## src/rtl/rv_bp_pkg.sv

```systemverilog
// rv_bp_pkg: shared types, 2-bit counter encodings and saturating helpers
// for the branch prediction buffer write-port controller.
package rv_bp_pkg;

    localparam int AW_DEF      = 4;
    localparam int ENTRIES_DEF = 16;

    typedef enum logic {
        IDLE,
        SWEEP
    } bpb_state_e;

    localparam logic [1:0] SNT = 2'd0;
    localparam logic [1:0] WNT = 2'd1;
    localparam logic [1:0] WT  = 2'd2;
    localparam logic [1:0] ST  = 2'd3;

    function automatic logic [1:0] sat_inc2(input logic [1:0] c);
        return (c == ST) ? ST : c + 2'd1;
    endfunction

    function automatic logic [1:0] sat_dec2(input logic [1:0] c);
        return (c == SNT) ? SNT : c - 2'd1;
    endfunction

endpackage

```

## src/rtl/rv_bpb_sweep.sv

```systemverilog
// rv_bpb_sweep: flush-sweep FSM walking every BPB index once; a flush
// request seen at any time (re)starts the walk from index 0.
module rv_bpb_sweep
    import rv_bp_pkg::*;
#(
    parameter int AW      = AW_DEF,
    parameter int ENTRIES = ENTRIES_DEF
) (
    input  logic          clk,
    input  logic          rstn,
    input  logic          flush_req_i,
    output logic          busy_o,
    output logic [AW-1:0] idx_o
);

    bpb_state_e    r_state;
    bpb_state_e    w_state_nxt;
    logic [AW-1:0] r_idx;
    logic [AW-1:0] w_idx_nxt;
    logic          w_last;

    assign w_last = (r_idx == AW'(ENTRIES - 1));
    assign busy_o = (r_state == SWEEP);
    assign idx_o  = r_idx;

    always_ff @(posedge clk or negedge rstn) begin
        if (!rstn) begin
            r_state <= IDLE;
            r_idx   <= '0;
        end else begin
            r_state <= w_state_nxt;
            r_idx   <= w_idx_nxt;
        end
    end

    // A flush takes precedence over finishing, so a request on the last
    // edge of a sweep starts a fresh one instead of returning to IDLE.
    always_comb begin
        w_state_nxt = r_state;
        w_idx_nxt   = r_idx;
        if (flush_req_i) begin
            w_state_nxt = SWEEP;
            w_idx_nxt   = '0;
        end else if (r_state == SWEEP) begin
            w_state_nxt = w_last ? IDLE : SWEEP;
            w_idx_nxt   = w_last ? '0 : r_idx + AW'(1);
        end
    end

endmodule

```

## src/rtl/rv_bpb_ctrl.sv

```systemverilog
// rv_bpb_ctrl: single write port controller for the 2-bit BPB; arbitrates
// sweep > EX counter update > CSR write and forwards the in-flight write.
module rv_bpb_ctrl
    import rv_bp_pkg::*;
#(
    parameter int AW      = AW_DEF,
    parameter int ENTRIES = ENTRIES_DEF
) (
    input  logic          clk,
    input  logic          rstn,
    input  logic          EX_branch_i,
    input  logic          EX_taken_i,
    input  logic [AW-1:0] EX_addr_i,
    input  logic          flush_req_i,
    input  logic [1:0]    init_val_i,
    input  logic          csr_wvalid_i,
    input  logic [AW-1:0] csr_waddr_i,
    input  logic [1:0]    csr_wdata_i,
    output logic          csr_wready_o,
    output logic [AW-1:0] tbl_raddr_o,
    input  logic [1:0]    tbl_rdata_i,
    output logic          tbl_we_o,
    output logic [AW-1:0] tbl_waddr_o,
    output logic [1:0]    tbl_wdata_o,
    output logic          busy_o,
    output logic          predict_en_o,
    output logic          upd_drop_o
);

    logic          w_busy;
    logic [AW-1:0] w_sweep_addr;
    logic          w_ex_ok;
    logic          w_csr_ok;
    logic [1:0]    w_cur;
    logic [1:0]    w_ex_data;
    logic [AW-1:0] w_waddr_nxt;
    logic [1:0]    w_wdata_nxt;
    logic          r_we;
    logic [AW-1:0] r_waddr;
    logic [1:0]    r_wdata;
    logic          r_drop;
    logic          r_sweep_wr;

    rv_bpb_sweep #(
        .AW      (AW),
        .ENTRIES (ENTRIES)
    ) u_sweep (
        .clk         (clk),
        .rstn        (rstn),
        .flush_req_i (flush_req_i),
        .busy_o      (w_busy),
        .idx_o       (w_sweep_addr)
    );

    assign tbl_raddr_o  = EX_addr_i;
    assign w_ex_ok      = EX_branch_i & ~w_busy & ~flush_req_i;
    assign csr_wready_o = ~w_busy & ~flush_req_i & ~EX_branch_i;
    assign w_csr_ok     = csr_wvalid_i & csr_wready_o;

    // The table only commits on the edge after the output register loads,
    // so a pending write to the same index is newer than the read data.
    assign w_cur     = (r_we && r_waddr == EX_addr_i) ? r_wdata : tbl_rdata_i;
    assign w_ex_data = EX_taken_i ? sat_inc2(w_cur) : sat_dec2(w_cur);

    always_comb begin
        w_waddr_nxt = w_busy ? w_sweep_addr : w_ex_ok ? EX_addr_i : w_csr_ok ? csr_waddr_i : r_waddr;
        w_wdata_nxt = w_busy ? init_val_i : w_ex_ok ? w_ex_data : w_csr_ok ? csr_wdata_i : r_wdata;
    end

    always_ff @(posedge clk or negedge rstn) begin
        if (!rstn) begin
            r_we       <= 1'b0;
            r_waddr    <= '0;
            r_wdata    <= SNT;
            r_drop     <= 1'b0;
            r_sweep_wr <= 1'b0;
        end else begin
            r_we       <= w_busy | w_ex_ok | w_csr_ok;
            r_waddr    <= w_waddr_nxt;
            r_wdata    <= w_wdata_nxt;
            r_drop     <= EX_branch_i & (w_busy | flush_req_i);
            r_sweep_wr <= w_busy;
        end
    end

    assign tbl_we_o     = r_we;
    assign tbl_waddr_o  = r_waddr;
    assign tbl_wdata_o  = r_wdata;
    assign upd_drop_o   = r_drop;
    assign busy_o       = w_busy;
    assign predict_en_o = ~w_busy & ~r_sweep_wr;

endmodule

```

## config.mk

```make
export PLATFORM = ihp-sg13g2
export DESIGN_NAME = rv_bpb_ctrl
export DESIGN_NICKNAME = d
export VERILOG_FILES = /design/src/rtl/rv_bp_pkg.sv /design/src/rtl/rv_bpb_sweep.sv /design/src/rtl/rv_bpb_ctrl.sv
export SDC_FILE = /design/constraint.sdc
export NUM_CORES = 1
export LEC_CHECK = 0
export BUFFER_PORTS_ARGS = -buffer_cell sg13g2_buf_2
export CAP_MARGIN = 10
export CORE_AREA = 22 22 85 88
export DETAILED_ROUTE_END_ITERATION = 16
export DIE_AREA = 0 0 107 110
export GPL_TIMING_DRIVEN = 0
export PLACE_DENSITY = 0.72
export SLEW_MARGIN = 20
export SYNTH_ARGS = -nofsm -noshare
export SYNTH_HDL_FRONTEND = slang
export SYNTH_SLANG_ARGS = --single-unit
```

## constraint.sdc

```tcl
create_clock -name clk -period 1 [get_ports clk]
set_clock_uncertainty 0.15 [all_clocks]
set_input_delay 0.05 -clock clk [delete_from_list [all_inputs] [get_ports clk]]
set_output_delay 0.05 -clock clk [all_outputs]
set_load 0.02 [all_outputs]
```

# Word level (Yosys, flattened, before mapping)
# Cells that the tools add are included.
# word_totals
reg_bits	14
inputBits	20
elab_cells	47
# classes
addsub	3
n_eq_ne	3
n_mux	16
bitwise	14
n_reduce_logical	4
# op_table
op	count
$mux W4	6
$mux W2	7
$and A1 B1 Y1	7
$add A4 B1 Y4 const B	1
$eq A4 B4 Y1	1
$eq A4 B4 Y1 const B	1
$not A1 Y1	4
$mux W1	3
$or A1 B1 Y1	3
$reduce_bool A3 Y1	1
$add A2 B1 Y2 const B	1
$eq A2 B2 Y1 const B	1
$logic_not A2 Y1	1
$reduce_bool A2 Y1	1
$sub A2 B1 Y2 const B	1
$logic_and A1 B1 Y1	1

# Depth between registers and ports, before layout
# Gate-level depths: netlist (run 1).
# depth
depth_word	8
ltp_mapped	6
depth_no_buf	5

# Cells and area by module
# Synthesis (run 1) repeated with hierarchy kept, for this count alone.
# hier_totals
hier_cells	91
hier_area_um2	1553.0
# modules_own_cells
module	n_inst	cells_per_inst	area_each_um2	seq_area_each_um2
rv_bpb_ctrl	1	73	1170.1	440.9
rv_bpb_sweep	1	18	382.8	244.9

# Worst setup path before layout (run 1)
# No wires, ideal clock.
# synth_timing
kind	reg-to-reg
startpoint	reg r_waddr[3], in the netlist tbl_waddr_o[3]
endpoint	reg r_wdata[0], in the netlist tbl_wdata_o[0]
t_arrival_ps	833
setup_slack_ps	-112
stages_incl_launch_ff	6
path_buffers	0
synth_period_minus_slack_ps	1112
path_cell_list	dfrbpq_1 xor2_1 nor3_2 and2_1 mux2_1 a22oi_1
# synth_between
elab_chain_cells	8
word_cells_on_any_way	12
cone_classes	add/sub (2); eq/ne (2); mux (6); reduce/logical (2)
# synth_rtl
item	line	source
start, declared	rv_bpb_ctrl.sv:39	logic [AW-1:0] r_waddr;
start signal, assigned	rv_bpb_ctrl.sv:79	r_waddr <= w_waddr_nxt;
$eq A4 B4 Y1 *	rv_bpb_ctrl.sv:62	assign w_cur = (r_we && r_waddr == EX_addr_i) ? r_wdata : tbl_rdata_i;
$logic_and A1 B1 Y1 *	rv_bpb_ctrl.sv:62	
$mux W2 *	rv_bpb_ctrl.sv:62	
$sub A2 B1 Y2 (tied with other cells)	rv_bp_pkg.sv:23	return (c == SNT) ? SNT : c - 2'd1;
$mux W2 (on tied branches)	rv_bp_pkg.sv:23, rv_bp_pkg.sv:19	
$mux W2 *	rv_bpb_ctrl.sv:63	assign w_ex_data = EX_taken_i ? sat_inc2(w_cur) : sat_dec2(w_cur);
$mux W2 * (2 in a row)	rv_bpb_ctrl.sv:67	w_wdata_nxt = w_busy ? init_val_i : w_ex_ok ? w_ex_data : w_csr_ok ? csr_wdata_i : r_wdata;
end signal, assigned	rv_bpb_ctrl.sv:80	r_wdata <= w_wdata_nxt;
end, declared	rv_bpb_ctrl.sv:40	logic [1:0] r_wdata;
# Every way passes the cells marked *; elsewhere a longest branch is shown, timed or not.
# A chain may end at the register's enable or synchronous reset.

# Worst setup path after layout (run 1)
# layout_timing
startpoint	reg r_waddr[3], in the netlist tbl_waddr_o[3]
endpoint	reg r_wdata[1], in the netlist tbl_wdata_o[1]
# Same word-level chain as after synthesis.

==> results of run 1 <==
## synthesized netlist by cell type, drive strengths merged
library cell  count  area (um2)
buf               7        92.5
dfrbpq           14         686
xnor2             2        29.0
nor2b             4        36.3
and4              2        29.0
a22oi             3        32.5
inv               6        34.5
a21o              1        12.7
xor2              6        87.1
a221oi            1        14.5
nor2              7        50.8
and2              3        27.2
nand4             1        10.9
nand2b            2        23.6
nand2             6        43.5
mux2             13         236
o21ai             8        72.6
a21oi             2        18.1
nor3              3        34.5
or2               1        9.07
nand3             4        36.3
## layout by cell type, fill, tap and decap left out, types with 2 or more instances in the layout
cell	netlist	final
a21oi_1	2	2
o21ai_1	8	8
nor2b_1	4	4
dlygate4sd3_1	0	2
and4_1	2	2
dfrbpq_1	14	9
xor2_1	6	6
buf_1	4	16
and2_2	0	2
nand3_1	4	4
mux2_1	13	13
buf_2	2	38
nand2_1	6	6
inv_1	5	5
nor3_1	2	2
xnor2_1	2	2
a22oi_1	3	3
nor2_1	7	7
dfrbpq_2	0	5
## metal layers
layer	up-vias	wire (um)	GRT usage (%)
Metal3	13	1290	5.32
Metal4	0	77	0
Metal1	439	-	-
Metal5	-	0	0
Metal2	340	2290	12.7
## cells by family after synthesis
group / count (synthesis)
multiplexers: 13
flip-flops: 14
AND/OR/NAND/NOR: 33
AO/OA/AOI/OAI: 15
XOR/XNOR: 8
buffers and inverters: 13
## final cells by class
cell class,count,area (um2)
Buffer,7,107
Clock buffer,4,34.5
Sequential cell,14,695
Inverter,6,45.4
Timing Repair Buffer,47,421
Multi-Input combinational cell,69,807
Fill cell,240,1930
## report_power, final
part | internal, mW | switching, mW
combinational | 0.104 | 0.0885
sequential | 0.766 | 0.0200
clock | 0.0717 | 0.114
total | 0.941 | 0.223
## worst paths after layout
check | start | end | slack (ns)
max | tbl_waddr_o[3]$_DFFE_PN0P_ | tbl_wdata_o[1]$_DFFE_PN0P_ | -0.08
min | flush_req_i | u_sweep.idx_o[0]$_DFFE_PN0P_ | 0.01
max reg2reg | tbl_waddr_o[3]$_DFFE_PN0P_ | tbl_wdata_o[1]$_DFFE_PN0P_ | -0.08
min reg2reg | u_sweep.busy_o$_DFF_PN0_ | r_sweep_wr$_DFF_PN0_ | 0.10
max in group asynchronous | rstn | tbl_waddr_o[0]$_DFFE_PN0P_ | 0.53
min in group asynchronous | rstn | tbl_waddr_o[2]$_DFFE_PN0P_ | 0.11
## worst reg2reg max path, stage delays in order (launching register included)
cell,delay [ns]
dfrbpq_2,0.21
xor2_1,0.10
nor3_2,0.11
and2_2,0.14
mux2_1,0.17
a22oi_1,0.07
## registers in the layout, indices dropped and copies added (netlist names)
| signal | flops |
|---|---|
| r_sweep_wr | 1 |
| tbl_waddr_o | 4 |
| tbl_wdata_o | 2 |
| tbl_we_o | 1 |
| u_sweep.busy_o | 1 |
| u_sweep.idx_o | 4 |
| upd_drop_o | 1 |
## through the flow
step           power [mW]  cells  utilization (%)  instance area, um2  TNS [ns]
6_report             1.16    147             52.2                2110    -0.147
5_1_grt              1.20    147             52.2                2110    -0.229
4_1_cts              1.17    146             53.0                2140    -0.160
3_5_place_dp        0.985    133             48.7                1970     -1.34
3_3_place_gp        0.977    129             48.0                1940    -0.251
2_1_floorplan       0.905     96                -                1640    -0.153
## timing repair
item | 4_1_cts | 5_1_grt
setup endpoints to repair | 13 | 8
setup buffers | 7 | 2
endpoints found under the hold margin | 3 | 0
hold buffers | 2 | 0
gates resized for setup | 8 | 0
pin swaps | 3 | 1
==> results.yml, run 1 <==
status:
  outcome: "finished with violations"
  violations: "setup timing"
placement:
  preCtsSetupSlack_ns: -0.221
  dpl.hpwl_mm: 2.96
  io_buffers: 33
  place_congestion: 0.482
critical_path:
  cp_cell_sequence: "xor2_1 -> nor3_2 -> and2_2 -> mux2_1 -> a22oi_1"
  cp_num_cells: 5
  path_buf_inv: 0
  end_kind: "flop"
  crit_family: "simple AND/OR/NAND/NOR gates"
  critical_path_class: "flop to flop"
  crit_required_ns: 0.90
  reg2reg_depth: 5
  critPathArrivalTime_ns: 0.98
  cpPeakStageDelay_ns: 0.21
  cp_max_fo: 3
  startpoint_type: "flop"
  cpMaxStageDelayCell: "dfrbpq_2"
cells_and_area:
  diodes: 0
  final_nets: 168
  syn_to_final_growth_pct: 30.5
  layout-drive-gt1-share_pct: 34.0
cts:
  cts_made_buffers: 3
  htreeDepth: 1
  clock-sinks: 14
  cts_buffer_depth: 2
  clkTransAtPathRegs_ns: 0.08
  clk_latency_ns: 0.17
  cts_tree: "built"
  cts_root_buf: "buf_2"
synth:
  synth_xor_area_share_pct: 7.18
  synth_mux_area_share_pct: 14.6
  synth-seq-cells: 14
  syn_area_mm2: 0.00162
  synth-compound-area-share_pct: 9.31
  yosys.area_share.simple_pct: 18.6
  syn_area_per_cell_um2: 16.8
  yosys_warnings: 1
  seq_area_frac_synth_pct: 42.4
  syn_nets: 116
  yosysUniqueCellTypes: 26
  synth_comb_area_leader: "simple AND/OR/NAND/NOR gates"
  syn_inst: 96
routing:
  via_per_inst: 5.39
  wl_per_cell_um: 24.9
  drc: 0
  ant_nets: 0
  vias: 792
  wirelength_mm: 3.66
  drt-pass1-iter-count: 4
  drtIter0Drc: 46
power_and_ir_drop:
  irDropWorstVdd_v: 0.00586
  power.density_mw_per_mm2: 551
  leakage_nw: 132
job:
  maxCapViolCount: 0
global_route:
  grt_pass1_wl_mm: 5.58
  grt_pass1_vias: 858
  grt_overflow: 0
  grt_usage_pct: 4.30
  antenna_found_initial: 0
  grt_max_degree: 9
sta:
  max_freq_ghz: 0.929
  drv_fanout: 0
  finalHoldViolations: 0
  setup_viol: 2
  final_max_slew_viol_count: 0
  tightest_slew_ns: 0.225
  slew_headroom_pct: 91.0
  fin_crit_ns: 1.08
  hold_slack_ns: 0.0116
  setup_ws_ns: -0.0763
  rsz0062_at_grt: "true"
  fin_crit_sh_pct: 108
min_path:
  hold_depth: 3
  hp-class: "input port to flop"
floorplanning:
  start_util_pct: 40.0
  fp.dieW_um: 107
  num_tap_cells: 0
  num_rows: 17
  dieArea_mm2: 0.0118
  dieHeight_um: 110
  core_region_area_mm2: 0.00404
  num_io_pins: 35
Note: power is estimated with default switching activity, not from simulation.
==> run 2: changes to the inputs <==
- PLACE_DENSITY: 0.72 -> 0.7
- SYNTH_HIERARCHICAL: not set -> 1
==> results.yml, run 2 <==
sta:
  finalHoldViolations: 0
  drv_fanout: 0
  setup_viol: 2
  tightest_slew_ns: 0.223
  fin_crit_sh_pct: 115
  slew_headroom_pct: 91.1
  rsz0062_at_grt: "true"
  tns_ns: -0.292
  setup_ws_ns: -0.148
  max_freq_ghz: 0.871
  fin_crit_ns: 1.15
  final_max_slew_viol_count: 0
placement:
  dpl.hpwl_mm: 2.83
  io_buffers: 34
  place_inst: 130
  place_area_mm2: 0.00191
  place_congestion: 0.494
global_route:
  grt_pass1_vias: 824
  grt_max_degree: 9
  grt_pass1_wl_mm: 5.41
  grt_overflow: 0
  grt_usage_pct: 4.35
  antenna_found_initial: 0
synth:
  seq_area_frac_synth_pct: 44.2
  synth-compound-area-share_pct: 11.2
  syn_nets: 111
  yosys_warnings: 4
  synth_ff_type: "dfrbpq_1"
  synth-seq-cells: 14
  synthTopCellsByArea: "dfrbpq_1, mux2_1, xor2_1"
  netlist.area_leader.share_pct: 44.2
  synth_mux_area_share_pct: 16.5
  syn_area_per_cell_um2: 17.1
  yosys.area.top_type: "dfrbpq_1"
  ys_top_cells_by_count: "dfrbpq_1, mux2_1, inv_1"
  synth_comb_area_leader: "multiplexers"
  syn_inst: 91
  synth_xor_area_share_pct: 7.48
  syn_area_mm2: 0.00155
  yosysUniqueCellTypes: 22
  yosysMostFrequentCell: "dfrbpq_1"
  yosys.area_share.simple_pct: 15.2
routing:
  drtIter0Drc: 53
  drt-pass1-iter-count: 4
  drc: 0
  wirelength_mm: 3.52
  via_per_inst: 5.52
  wl_per_cell_um: 24.4
  vias: 795
  ant_nets: 0
critical_path:
  startpoint_type: "flop"
  timing.critical_path.from: "tbl_waddr_o[3]$_DFFE_PN0P_"
  crit_required_ns: 0.91
  end_kind: "flop"
  cp_cell_sequence: "xor2_1 -> nor3_2 -> and3_1 -> mux2_1 -> a22oi_1"
  critical_path_class: "flop to flop"
  regToRegStartpoint: "tbl_waddr_o[3]$_DFFE_PN0P_"
  critPathArrivalTime_ns: 1.06
  cpPeakStageDelay_ns: 0.21
  cp_max_fo: 4
  cpMaxStageDelayCell: "dfrbpq_2"
cells_and_area:
  final_nets: 165
  final_cells: 144
  stdcell_area_mm2: 0.00209
  final_cell_mix: "buf_2, buf_1, mux2_1"
  final_common_cell: "buf_2"
  layout-drive-gt1-share_pct: 34.7
  diodes: 0
  syn_to_final_growth_pct: 34.5
cts:
  clk_latency_ns: 0.18
  cts_root_buf: "buf_2"
  cts_buffer_depth: 2
  clock-sinks: 14
  cts_made_buffers: 3
  clkTransAtPathRegs_ns: 0.09
  cts_tree: "built"
  htreeDepth: 1
floorplanning:
  num_rows: 17
  start_util_pct: 38.4
  fp.dieW_um: 107
  num_tap_cells: 0
  dieArea_mm2: 0.0118
  num_io_pins: 35
  core_region_area_mm2: 0.00404
  dieHeight_um: 110
status:
  violations: "setup timing"
  outcome: "finished with violations"
power_and_ir_drop:
  power.density_mw_per_mm2: 552
  irDropWorstVdd_v: 0.00324
  leakage_nw: 133
job:
  maxCapViolCount: 0
min_path:
  hp-start: "flush_req_i"
  hp-class: "input port to flop"
==> run 2: cell types whose count changed in the layout (fill, tap and decap cells not counted), sizes merged, moves of 2 or more <==
cell,previous run,this run
nand2,6,4
nand2b,2,0
inv,6,9
and2,3,1
a21o,1,3
a21oi,2,0
==> run 2: where the power goes <==
group          internal, mW  total [mW]  switching, mW
clock                0.0717       0.188          0.117
combinational        0.0957       0.183         0.0878
sequential            0.763       0.781         0.0176
total                 0.931        1.15          0.222
==> run 2: what timing repair did <==
action	CTS	global route
setup endpoints to repair	7	4
hold endpoints to repair	5	0
pin swaps	0	4
setup buffers	2	5
gates resized for setup	5	4
gates cloned	0	0
hold buffers	3	0
==> run 2: final timing paths <==
| path | endpoint | slack (ns) | cells past startpoint |
|---|---|---|---|
| max | tbl_wdata_o[0]$_DFFE_PN0P_ | -0.15 | 5 |
| max in group asynchronous | tbl_waddr_o[0]$_DFFE_PN0P_ | 0.29 | 3 |
| min in group asynchronous | u_sweep/busy_o$_DFF_PN0_ | 0.11 | 2 |
| max reg2reg | tbl_wdata_o[0]$_DFFE_PN0P_ | -0.15 | 5 |
| min | u_sweep/idx_o[2]$_DFFE_PN0P_ | 0.02 | 3 |
| min reg2reg | tbl_waddr_o[2]$_DFFE_PN0P_ | 0.20 | 1 |
==> run 2: routing by layer <==
| layer | wire [um] | vias to the layer above | track usage (%) |
|---|---|---|---|
| Metal1 | - | 433 | - |
| Metal2 | 2110 | 349 | 12.7 |
| Metal3 | 1290 | 13 | 5.51 |
| Metal4 | 112 | 0 | 0 |
| Metal5 | 0 | - | 0 |
==> run 2: kinds of logic after synthesis <==
| logic type | after synthesis |
|---|---|
| AO/OA/AOI/OAI | 16 |
| multiplexers | 14 |
| buffers and inverters | 14 |
| XOR/XNOR | 8 |
| flip-flops | 14 |
| AND/OR/NAND/NOR | 25 |
==> run 2: layout make-up <==
| type | instances | area [um2] |
|---|---|---|
| Inverter | 9 | 54.4 |
| Buffer | 5 | 38.1 |
| Timing Repair Buffer | 49 | 479 |
| Sequential cell | 14 | 693 |
| Multi-Input combinational cell | 63 | 789 |
| Fill cell | 241 | 1950 |
| Clock buffer | 4 | 34.5 |
==> run 2: worst max-delay path, delay by kind of cell, from the launching register on <==
family | cells | cell delay, ns
multiplexers | 1 | 0.17
XOR/XNOR | 1 | 0.10
AND/OR/NAND/NOR | 2 | 0.33
AO/OA/AOI/OAI | 1 | 0.07
flip-flops | 1 | 0.21
==> run 2: through the flow <==
| stage | setup slack [ns] | hold slack [ns] | utilization (%) | total power, mW |
|---|---|---|---|---|
| 6_report | -0.148 | 0.0217 | 51.7 | 1.15 |
| 5_1_grt | -0.203 | 0.0125 | 51.7 | 1.20 |
| 4_1_cts | -0.160 | 0.000489 | 50.2 | 1.16 |
| 3_5_place_dp | -0.155 | 0.0392 | 47.2 | 0.971 |
| 3_3_place_gp | -0.139 | 0.103 | 46.3 | 0.963 |
| 2_1_floorplan | -0.0929 | -0.0441 | - | 0.890 |
==> run 3: changes to the inputs <==
- PLACE_DENSITY: 0.7 -> 0.66
- clock period: 1 -> 1.25 ns (I/O delays scaled with it)
==> results.yml, run 3 (synthesis results as in run 2) <==
job:
  maxCapViolCount: 0
cells_and_area:
  syn_to_final_growth_pct: 25.8
  final_nets: 157
  final_common_cell: "buf_2"
  final_cell_mix: "buf_2, dfrbpq_1, mux2_1"
  layout-drive-gt1-share_pct: 30.4
  diodes: 0
  final_cells: 135
  stdcell_area_mm2: 0.00195
  num-fill-cells: 257
sta:
  hold_slack_ns: 0.0308
  finalHoldViolations: 0
  final_max_slew_viol_count: 0
  slew_headroom_pct: 90.4
  tns_ns: 0
  drv_fanout: 0
  tightest_slew_ns: 0.242
  fin_crit_sh_pct: 94.7
  fin_crit_ns: 1.18
  max_freq_ghz: 0.845
  setup_viol: 0
routing:
  drtIter0Drc: 31
  vias: 759
  drt-pass1-iter-count: 4
  wl_metal3_mm: 1.53
  via_per_inst: 5.62
  metal2_length_mm: 1.89
  metal4_length_um: 20
  wl_per_cell_um: 25.4
  wirelength_mm: 3.44
  drc: 0
  ant_nets: 0
min_path:
  hp-start: "EX_taken_i"
  hold_depth: 4
  hp-class: "input port to flop"
placement:
  place_congestion: 0.535
  place_inst: 130
  place_area_mm2: 0.00190
  io_buffers: 34
  dpl.hpwl_mm: 2.78
power_and_ir_drop:
  irDropWorstVdd_v: 0.00394
  leakage_nw: 137
  power.density_mw_per_mm2: 463
critical_path:
  regToRegStartpoint: "tbl_waddr_o[2]$_DFFE_PN0P_"
  cp_num_cells: 5
  crit_required_ns: 1.15
  reg2reg_depth: 5
  r2r_slack_ns: 0.07
  cp_cell_sequence: "xor2_1 -> nor3_2 -> and3_1 -> mux2_1 -> a22oi_1"
  path_buf_inv: 0
  critical_path_class: "flop to flop"
  startpoint_type: "flop"
  timing.critical_path.from: "tbl_waddr_o[2]$_DFFE_PN0P_"
  crit_family: "simple AND/OR/NAND/NOR gates"
  critPathArrivalTime_ns: 1.08
  cpPeakStageDelay_ns: 0.21
  cp_max_fo: 4
  cpMaxStageDelayCell: "dfrbpq_1"
  end_kind: "flop"
cts:
  clkTransAtPathRegs_ns: 0.08
  cts_buffer_depth: 2
  htreeDepth: 1
  cts_root_buf: "buf_2"
  cts_made_buffers: 3
  clk_latency_ns: 0.18
  clock-sinks: 14
  cts_tree: "built"
floorplanning:
  start_util_pct: 38.4
  core_region_area_mm2: 0.00404
  num_tap_cells: 0
  dieHeight_um: 110
  fp.dieW_um: 107
  num_io_pins: 35
  num_rows: 17
  dieArea_mm2: 0.0118
global_route:
  grt_pass1_vias: 842
  grt_usage_pct: 4.17
  grt_overflow: 0
  grt_pass1_wl_mm: 5.24
  antenna_found_initial: 0
  grt_max_degree: 9
status:
  outcome: "complete, no violations"
run 3: tightest hold or removal path: stages:
cell and delay [ns]:
buf_2 0.07, o21ai_1 0.04, mux2_1 0.10, a22oi_1 0.05
run 3: layer usage:
metal	part of all wire (%)	GRT usage, %
Metal5	0	0
Metal4	0.58	0
Metal2	55	10.1
Metal3	44	6.91
run 3: cell type report:
type	count	area, um2	share of cell area [%]
Inverter	9	54.4	2.79
Timing Repair Buffer	41	368	18.8
Multi-Input combinational cell	63	782	40.0
Buffer	5	36.3	1.86
Clock buffer	3	27.2	1.39
Sequential cell	14	686	35.1
run 3: timing repair:
action,in CTS,in global routing
setup buffers,0,1
gates resized for setup,0,2
hold endpoints to repair,3,0
hold buffers,1,0
setup endpoints to repair,0,6
run 3: stage by stage:
stage	power (mW)	worst slack [ns]	util (%)
2_1_floorplan	0.710	0.107	-
3_3_place_gp	0.769	0.0343	46.1
3_5_place_dp	0.775	0.0276	47.0
4_1_cts	0.907	0.00625	48.0
5_1_grt	0.937	-0.0182	48.4
6_report	0.904	0.0659	48.4
run 3: path summary, 6_finish.rpt:
check / to
max in group asynchronous: tbl_waddr_o[0]$_DFFE_PN0P_
min: tbl_wdata_o[0]$_DFFE_PN0P_
max: tbl_wdata_o[1]$_DFFE_PN0P_
min in group asynchronous: tbl_wdata_o[1]$_DFFE_PN0P_
min reg2reg: tbl_waddr_o[0]$_DFFE_PN0P_
max reg2reg: tbl_wdata_o[1]$_DFFE_PN0P_
run 3: power by group:
part           total [mW]  switching (mW)  internal [mW]
registers           0.625          0.0156          0.609
logic               0.141          0.0691         0.0721
clock network       0.138          0.0896         0.0485
total               0.904           0.174          0.730
